<file path="src/rtl/sr_seq_32_if.sv">
// Start/busy/done port bundle for the sequential 32-bit right shifter.
// Handshake: start is sampled only while busy=0; operands are captured with it.
// done is a one-cycle pulse when rd takes a new value, and busy and done are never both high.
interface sr_seq_32_if;
  logic        start;
  logic        arith;
  logic [31:0] rs1;
  logic [31:0] rs2;
  logic        busy;
  logic        done;
  logic [31:0] rd;
  logic [1:0]  state_dbg;

  modport master (
    output start, arith, rs1, rs2,
    input  busy, done, rd, state_dbg
  );

  modport slave (
    input  start, arith, rs1, rs2,
    output busy, done, rd, state_dbg
  );
endinterface

</file>
<file path="src/rtl/sr_seq_32.sv">
// Multi-cycle RV32I SRL/SRA: one radix-2 barrel stage per clock, 16/8/4/2/1.
// Every operation takes five SHIFT cycles and then one DONE cycle.
module sr_seq_32 (
  input  logic        clk,
  input  logic        rst_n,
  sr_seq_32_if.slave  bus
);

  typedef enum logic [1:0] {
    S_IDLE  = 2'd0,
    S_SHIFT = 2'd1,
    S_DONE  = 2'd2
  } state_t;

  state_t      state;
  logic [31:0] work;
  logic [31:0] stage_out;
  logic [31:0] rd_q;
  logic [4:0]  shamt;
  logic        fill;
  logic [2:0]  idx;
  logic        busy_q;
  logic        done_q;
  logic        unused_rs2_hi;

  // Only the low five bits of rs2 carry the shift amount.
  assign unused_rs2_hi = ^bus.rs2[31:5];

  // Fill comes from the sign bit captured at start, not from the current work[31].
  always_comb begin
    stage_out = work;
    case (idx)
      3'd4: if (shamt[4]) stage_out = {{16{fill}}, work[31:16]};
      3'd3: if (shamt[3]) stage_out = {{8{fill}},  work[31:8]};
      3'd2: if (shamt[2]) stage_out = {{4{fill}},  work[31:4]};
      3'd1: if (shamt[1]) stage_out = {{2{fill}},  work[31:2]};
      3'd0: if (shamt[0]) stage_out = {fill,       work[31:1]};
      default: stage_out = work;
    endcase
  end

  always_ff @(posedge clk or negedge rst_n) begin
    if (!rst_n) begin
      state  <= S_IDLE;
      work   <= 32'h0;
      shamt  <= 5'd0;
      fill   <= 1'b0;
      idx    <= 3'd0;
      rd_q   <= 32'h0;
      busy_q <= 1'b0;
      done_q <= 1'b0;
    end else begin
      done_q <= 1'b0;
      case (state)
        S_IDLE, S_DONE: begin
          if (bus.start) begin
            work   <= bus.rs1;
            shamt  <= bus.rs2[4:0];
            fill   <= bus.arith & bus.rs1[31];
            idx    <= 3'd4;
            busy_q <= 1'b1;
            state  <= S_SHIFT;
          end else begin
            state  <= S_IDLE;
          end
        end
        S_SHIFT: begin
          work <= stage_out;
          if (idx == 3'd0) begin
            rd_q   <= stage_out;
            busy_q <= 1'b0;
            done_q <= 1'b1;
            state  <= S_DONE;
          end else begin
            idx <= idx - 3'd1;
          end
        end
        default: begin
          busy_q <= 1'b0;
          state  <= S_IDLE;
        end
      endcase
    end
  end

  assign bus.busy      = busy_q;
  assign bus.done      = done_q;
  assign bus.rd        = rd_q;
  assign bus.state_dbg = state;

endmodule

</file>
<file path="src/flat_wrapper.sv">
// flat-port wrapper written by rule: the top's interface ports become plain ports
module sr_seq_32_flat 
  (clk, rst_n, bus_start, bus_arith, bus_rs1, bus_rs2, bus_busy, bus_done, bus_rd, bus_state_dbg);
  sr_seq_32_if bus_i ();
  input  logic clk;
  input  logic rst_n;
  input wire logic [$bits(bus_i.start)-1:0] bus_start;
  input wire logic [$bits(bus_i.arith)-1:0] bus_arith;
  input wire logic [$bits(bus_i.rs1)-1:0] bus_rs1;
  input wire logic [$bits(bus_i.rs2)-1:0] bus_rs2;
  output wire logic [$bits(bus_i.busy)-1:0] bus_busy;
  output wire logic [$bits(bus_i.done)-1:0] bus_done;
  output wire logic [$bits(bus_i.rd)-1:0] bus_rd;
  output wire logic [$bits(bus_i.state_dbg)-1:0] bus_state_dbg;
  assign bus_i.start = bus_start;
  assign bus_i.arith = bus_arith;
  assign bus_i.rs1 = bus_rs1;
  assign bus_i.rs2 = bus_rs2;
  assign bus_busy = bus_i.busy;
  assign bus_done = bus_i.done;
  assign bus_rd = bus_i.rd;
  assign bus_state_dbg = bus_i.state_dbg;
  sr_seq_32 u_core (.clk(clk), .rst_n(rst_n), .bus(bus_i));
endmodule
</file>
<file path="config.mk">
export PLATFORM = ihp-sg13g2
export DESIGN_NAME = sr_seq_32_flat
export DESIGN_NICKNAME = d
export VERILOG_FILES = /design/src/rtl/sr_seq_32_if.sv /design/src/rtl/sr_seq_32.sv /design/src/flat_wrapper.sv
export SDC_FILE = /design/constraint.sdc
export NUM_CORES = 1
export LEC_CHECK = 0
export ABC_AREA = 1
export ABC_CLOCK_PERIOD_IN_PS = 1550
export CAP_MARGIN = 15
export CORE_MARGIN = 35
export CORE_UTILIZATION = 66
export CTS_BUF_LIST = sg13g2_buf_2
export DETAILED_ROUTE_END_ITERATION = 16
export DONT_BUFFER_PORTS = 1
export PLACE_DENSITY = 0.9
export SYNTH_ARGS = -nofsm -noshare
export SYNTH_HDL_FRONTEND = slang
export SYNTH_SLANG_ARGS = --single-unit
</file>
<file path="constraint.sdc">
create_clock -name clk -period 1.55 [get_ports clk]
set_clock_uncertainty 0.2 [all_clocks]
set_input_delay 0.31 -clock clk [delete_from_list [all_inputs] [get_ports clk]]
set_output_delay 0.31 -clock clk [all_outputs]
set_load 0.05 [all_outputs]
</file>
==> run metrics, run 1 <==
worst r2r path cells 7; critical path required time 1.58 ns; Net Switching 5.56 mW; Yosys top cell area share 31.8%; Top Ports 104; Hold WC Path Type primary input to asynchronous set/reset pin; Ant. Diodes 0; Post-DRT Antenna Nets 0; RSZ-0062 raised after global routing false; routed wire length 26.7 mm; leading post-synthesis cells by cell area nand2_1 (32%), dfrbpq_1 (31%), buf_8 (7.7%); Mapped Cells 1,015; tap cells 0; Setup crit end kind flip-flop; final worst-path cycle share 93.8%; die area 42,600 um^2; initial core utilization 68.2%; vias in the first global route 6,399; Seq cells post-synth 77; GPL Wtd Cong 0.505; Synth area leader nand2_1; Syn Nets 1,083; Die X 206 um; CORE AREA 18,000 um^2; flop2flop setup slack 0.1 ns; kind of critical path flip-flop to flip-flop; violated checks hold timing, fanout limit; DR WL/cell 23.9 um; Flop pwr share 42.9%; number of DRC markers in iteration 0 398; die height 206 um; TNS Setup 0 ns; iteration count of the initial detailed-routing pass 5; Filler cells 944; R2R Path Start u_core.idx[1]$_DFFE_PN0P_; hold buffer count at cts 38; Warnings, synthesis 1; cell area after synthesis 12,300 um^2; Power Total 12.0 mW; Pwr Density 947 nW/um^2; combinational group share of total power 51.5%; Port Buffer Count 0; Slew headroom 89.7%; initial antenna violation count 0; Slew Limit Fails 0; clock latency at the later pin of the worst-skew pair 0.36 ns; Switching Fraction 46.4%; Worst-path clk slew 0.09 ns; clock buffer depth 2; first-pass GRT wire length 42.5 mm; Seq/Total Area, Yosys 30.7%; Avg Cell Area, Syn 12.1 um^2; Clock power frac 5.7%; Clock Tree Root buf_2; total gr overflow 0; maximum clock rate 687 MHz; Hold Vio Cnt, Final 77; VDD IR max 22.5 mV; largest net degree at the start of global routing 78; max-fanout violation count 1; Overall Global Routing Usage 8.43%; Least-Margin Pin Slew 0.259 ns; Max Cap Viol 0; CTS tree built; Num CTS Buffers 17; worst path arrival time 1.48 ns; Reg2Reg Capture Point u_core.bus.rd[19]$_DFFE_PN0P_; status finished, violations left; area grow syn2layout 2.88%; Synth cell types 21; Layout Nets 1,184; count of final setup violators 0; row count 35; clock period minus worst slack 1.45 ns; via count 6,733; crit path max fanout 8; clk sink count 77; leak pwr 403 nW; internal power 6.42 mW; Residual DRC 0; crit start category flip-flop; Via density 6.03; DP HPWL 20.4 mm; share of layout cells above drive strength 1 13.5%; H-tree depth 4; hold slack -0.139 ns
==> critical path: stages (launching register included) <==
cell      delay [ns]
dfrbpq_1        0.26
nor2_2          0.13
nand2_2         0.08
nor2_1          0.20
buf_2           0.20
buf_2           0.15
nand2_1         0.10
nand2_2         0.04
==> cell usage in the layout (no fill, tap or decap), types with 2 or more instances in the layout <==
master / synthesis / layout
nand2_1: 539 / 539
buf_1: 23 / 110
nand2_2: 84 / 84
dfrbpq_1: 77 / 76
nand3_1: 67 / 67
buf_2: 22 / 41
nor2_1: 40 / 40
dlygate4sd3_1: 0 / 38
nand4_1: 33 / 33
a22oi_1: 33 / 33
inv_1: 13 / 16
o21ai_1: 11 / 11
buf_8: 40 / 9
inv_2: 4 / 4
buf_4: 13 / 4
nor2_2: 3 / 3
nor3_2: 3 / 3
a21oi_1: 2 / 2
==> worst max-delay path by stage <==
stage / start / to / slack [ns] / depth (start not counted)
after detailed placement: u_core.idx[0]$_DFFE_PN0P_ / u_core.bus.rd[17]$_DFFE_PN0P_ / 0.08 / 9
after floorplan: u_core.bus.state_dbg[0]$_DFFE_PN0P_ / u_core.bus.rd[18]$_DFFE_PN0P_ / 0.17 / 10
after global routing: u_core.idx[2]$_DFFE_PN0P_ / u_core.bus.rd[4]$_DFFE_PN0P_ / 0.01 / 11
final: u_core.idx[1]$_DFFE_PN0P_ / u_core.bus.rd[19]$_DFFE_PN0P_ / 0.1 / 7
after CTS: u_core.idx[0]$_DFFE_PN0P_ / u_core.work[13]$_DFFE_PN0P_ / 0.01 / 10
after global placement: u_core.idx[0]$_DFFE_PN0P_ / u_core.bus.rd[16]$_DFFE_PN0P_ / 0.13 / 9
==> power groups by stage <==
stage	clock, mW	combinational (mW)	sequential [mW]
after CTS	0.693	6.03	5.16
final	0.678	6.17	5.13
after global placement	0	5.73	5.19
after global routing	0.766	6.86	5.24
after floorplan	0	5.85	4.72
after detailed placement	0	5.93	5.20
==> what timing repair did <==
item / CTS / global route
setup buffers: 0 / 2
endpoints found under the hold margin: 115 / 77
gates resized for setup: 0 / 5
endpoints found under the setup margin: 0 / 36
==> sequential cells by signal (all words and copies together) (netlist names) <==
signal / cells
u_core.idx: 3
u_core.shamt: 5
u_core.bus.state_dbg: 2
u_core.fill: 1
u_core.work: 32
u_core.bus.busy: 1
u_core.bus.done: 1
u_core.bus.rd: 32
==> synthesized netlist by cell type <==
cell      count
inv_4         1
nor3_2        3
buf_8        40
nor2_1       40
nand4_1      33
a21oi_1       2
buf_4        13
dfrbpq_1     77
buf_16        5
buf_1        23
nand2_2      84
o21ai_1      11
inv_2         4
inv_16        1
a22oi_1      33
nor2_2        3
nand3_1      67
buf_2        22
nor2b_1       1
inv_1        13
nand2_1     539
==> area by class of cell <==
| class | instances | area, um^2 | share of cell area [%] |
|---|---|---|---|
| Clock buffer | 17 | 154 | 1.22 |
| Inverter | 19 | 145 | 1.15 |
| Clock inverter | 3 | 16.3 | 0.129 |
| Multi-Input combinational cell | 816 | 6650 | 52.6 |
| Timing Repair Buffer | 185 | 1910 | 15.1 |
| Sequential cell | 77 | 3770 | 29.8 |
==> through the flow <==
step / worst slack, ns / hold slack, ns / instance area, um^2 / utilization (%) / cells
floorplan: 0.175 / 0.146 / 12300 / - / 1015
finish: 0.0954 / -0.139 / 12600 / 70.1 / 1117
detailed placement: 0.0753 / 0.115 / 11800 / 65.6 / 1057
global route: 0.0142 / -0.148 / 12600 / 70.1 / 1117
CTS: 0.0127 / -0.0977 / 12600 / 70.0 / 1115
global placement: 0.127 / 0.110 / 11800 / 65.6 / 1057
==> metal layers <==
| layer | vias up | wire length [um] | track usage, % | part of all wire, % |
|---|---|---|---|---|
| Metal1 | 3434 | - | - | - |
| Metal2 | 3001 | 13000 | 20.8 | 49 |
| Metal3 | 291 | 12200 | 13.6 | 46 |
| Metal4 | 7 | 1490 | 0 | 5.6 |
| Metal5 | - | 51 | 0 | 0.19 |
==> cell families (layout without fill, tap and decap cells) <==
kind of cell / Yosys count / in the layout / synth area share [%]
buffers and inverters: 122 / 224 / 15.2
and+or+nand+nor: 770 / 770 / 50.2
AOI/OAI and AO/OA: 46 / 46 / 3.87
DFF: 77 / 77 / 30.7
Note: power is estimated with default switching activity, not from simulation.
==> inputs of run 2 (changes only) <==
--- a/config.mk
+++ b/config.mk
@@ -8,12 +8,12 @@
 export ABC_AREA = 1
 export ABC_CLOCK_PERIOD_IN_PS = 1550
 export CAP_MARGIN = 15
-export CORE_MARGIN = 35
 export CORE_UTILIZATION = 66
 export CTS_BUF_LIST = sg13g2_buf_2
 export DETAILED_ROUTE_END_ITERATION = 16
 export DONT_BUFFER_PORTS = 1
 export PLACE_DENSITY = 0.9
+export RECOVER_POWER = 100
 export SYNTH_ARGS = -nofsm -noshare
 export SYNTH_HDL_FRONTEND = slang
 export SYNTH_SLANG_ARGS = --single-unit
==> run 2 against run 1 <==
Effect of this change: the run still ends with hold timing, fanout limit unresolved; register-to-register slack about the same; clock power shrank 0.6%; power decreased by 0.76%; worst hold slack improved by 0.021 ns; sequential power hardly changed; global-route usage grew 3.6 points; non-clock buffer count fell by 7; highest routed layer unchanged.
==> run metrics, run 2 (synthesis gave the netlist of run 1 again) <==
Filler cells 949; clock buffer depth 2; Reg2Reg Capture Point u_core.bus.rd[8]$_DFFE_PN0P_; Net Switching 5.53 mW; Least-Margin Pin Slew 0.252 ns; row count 35; Sequential Area 3780 um^2; Crit path largest cell delay 0.19 ns; DP HPWL 19.1 mm; violated checks hold timing, fanout limit; share of layout cells above drive strength 1 12.3%; via count 6,881; DR WL/cell 23.2 um; maximum clock rate 683 MHz; initial antenna violation count 0; die height 171 um; Flop pwr share 43.0%; Clock power frac 5.7%; flop2flop setup slack 0.09 ns; total gr overflow 0; clock period minus worst slack 1.46 ns; Via density 6.20; Hold Vio Cnt, Final 77; hold slack -0.118 ns; Slew Limit Fails 0; highest-count cells in the layout ignoring fill and taps nand2_1 (549), buf_1 (107), dfrbpq_1 (75); Clock Tree Root buf_2; worst path arrival time 1.48 ns; CORE AREA 18,000 um^2; leak pwr 402 nW; first-pass GRT wire length 41.7 mm; internal power 6.35 mW; Num CTS Buffers 17; Port Buffer Count 0; worst r2r path cells 11; crit start category flip-flop; VDD IR max 17.4 mV; Die X 171 um; combinational group share of total power 51.3%; die area 29,400 um^2; critical path required time 1.57 ns; initial core utilization 68.4%; area grow syn2layout 1.96%; Pwr Density 948 nW/um^2; Max stage delay cell, worst path dfrbpq_1; RSZ-0062 raised after global routing false; CP cell instances buf_4 > buf_1 > nor3_2 > buf_2 > buf_2 > nand2_1 > nand3_1 > nor2_1 > nand2_2 > nand2_1 > nand2_1; GPL Wtd Cong 0.484; tap cells 0; count of final setup violators 0; Overall Global Routing Usage 12.1%; Slew headroom 89.9%; max-fanout violation count 1; status finished, violations left; number of DRC markers in iteration 0 655; Layout Nets 1,177; clk sink count 77; Switching Fraction 46.5%; vias in the first global route 6,445; crit path max fanout 8; R2R Path Start u_core.idx[2]$_DFFE_PN0P_; Top Ports 104; Residual DRC 0; routed wire length 25.7 mm; Ant. Diodes 0; most common cell after layout, fill and taps aside nand2_1; Post-DRT Antenna Nets 0; kind of critical path flip-flop to flip-flop; clock latency at the later pin of the worst-skew pair 0.33 ns; CTS tree built; TNS Setup 0 ns; CP dominant cell by count nand2_1; H-tree depth 4; Hold WC Path Type primary input to asynchronous set/reset pin; Setup crit end kind flip-flop; Max Cap Viol 0; hold buffer count at cts 39; iteration count of the initial detailed-routing pass 4; largest net degree at the start of global routing 78; final worst-path cycle share 94.5%; Worst-path clk slew 0.07 ns; area of the multi-input gates 6620 um^2
[run 2: final cells by class]
| class | instances | share of cell area, % |
|---|---|---|
| multi-input cells | 816 | 52.8 |
| clock inverters | 3 | 0.130 |
| clock buffers | 17 | 1.23 |
| repair buffers | 178 | 14.6 |
| flip-flops and latches | 77 | 30.1 |
| inverters | 19 | 1.16 |
[run 2: power by group through the flow]
stage / Sequential, mW / Combinational, mW / Clock (mW)
6_report: 5.11 / 6.10 / 0.674
5_1_grt: 5.21 / 6.77 / 0.768
4_1_cts: 5.11 / 6.03 / 0.689
3_5_place_dp: 5.16 / 5.93 / 0
3_3_place_gp: 5.13 / 5.73 / 0
2_1_floorplan: 4.72 / 5.85 / 0
[run 2: worst max path at each step]
stage / from / endpoint
finish: u_core.idx[2]$_DFFE_PN0P_ / u_core.bus.rd[8]$_DFFE_PN0P_
global route: u_core.idx[2]$_DFFE_PN0P_ / u_core.bus.rd[8]$_DFFE_PN0P_
CTS: u_core.idx[0]$_DFFE_PN0P_ / u_core.bus.rd[20]$_DFFE_PN0P_
detailed placement: u_core.idx[0]$_DFFE_PN0P_ / u_core.bus.rd[20]$_DFFE_PN0P_
global placement: u_core.bus.state_dbg[0]$_DFFE_PN0P_ / u_core.work[19]$_DFFE_PN0P_
floorplan: u_core.bus.state_dbg[0]$_DFFE_PN0P_ / u_core.bus.rd[18]$_DFFE_PN0P_
[run 2: metrics by stage]
stage / util, % / cell area (um^2) / power, mW / setup WS, ns / instances
floorplan: - / 12300 / 10.6 / 0.175 / 1015
global placement: 65.4 / 11800 / 10.9 / 0.125 / 1051
detailed placement: 65.4 / 11800 / 11.1 / 0.0810 / 1051
CTS: 69.9 / 12600 / 11.8 / 0.0496 / 1110
global route: 69.8 / 12500 / 12.8 / 0.00307 / 1110
finish: 69.8 / 12500 / 11.9 / 0.0852 / 1110
[run 2: what timing repair did]
| action | in CTS | in global routing |
|---|---|---|
| endpoints found under the setup margin | 0 | 50 |
| resized for setup | 0 | 9 |
| setup buffers | 0 | 0 |
| endpoints found under the hold margin | 115 | 77 |
[run 2: layer usage]
metal | vias up | global-route usage [%] | wire (um)
Metal1 | 3429 | - | -
Metal2 | 3050 | 31.6 | 12900
Metal3 | 391 | 17.8 | 10800
Metal4 | 11 | 0.402 | 1980
Metal5 | - | 0 | 52
[run 2: critical path, delay by kind of cell (launching register included)]
kind / cells / cell delay (ns)
buffers and inverters: 4 / 0.46
DFF: 1 / 0.19
and+or+nand+nor: 7 / 0.51
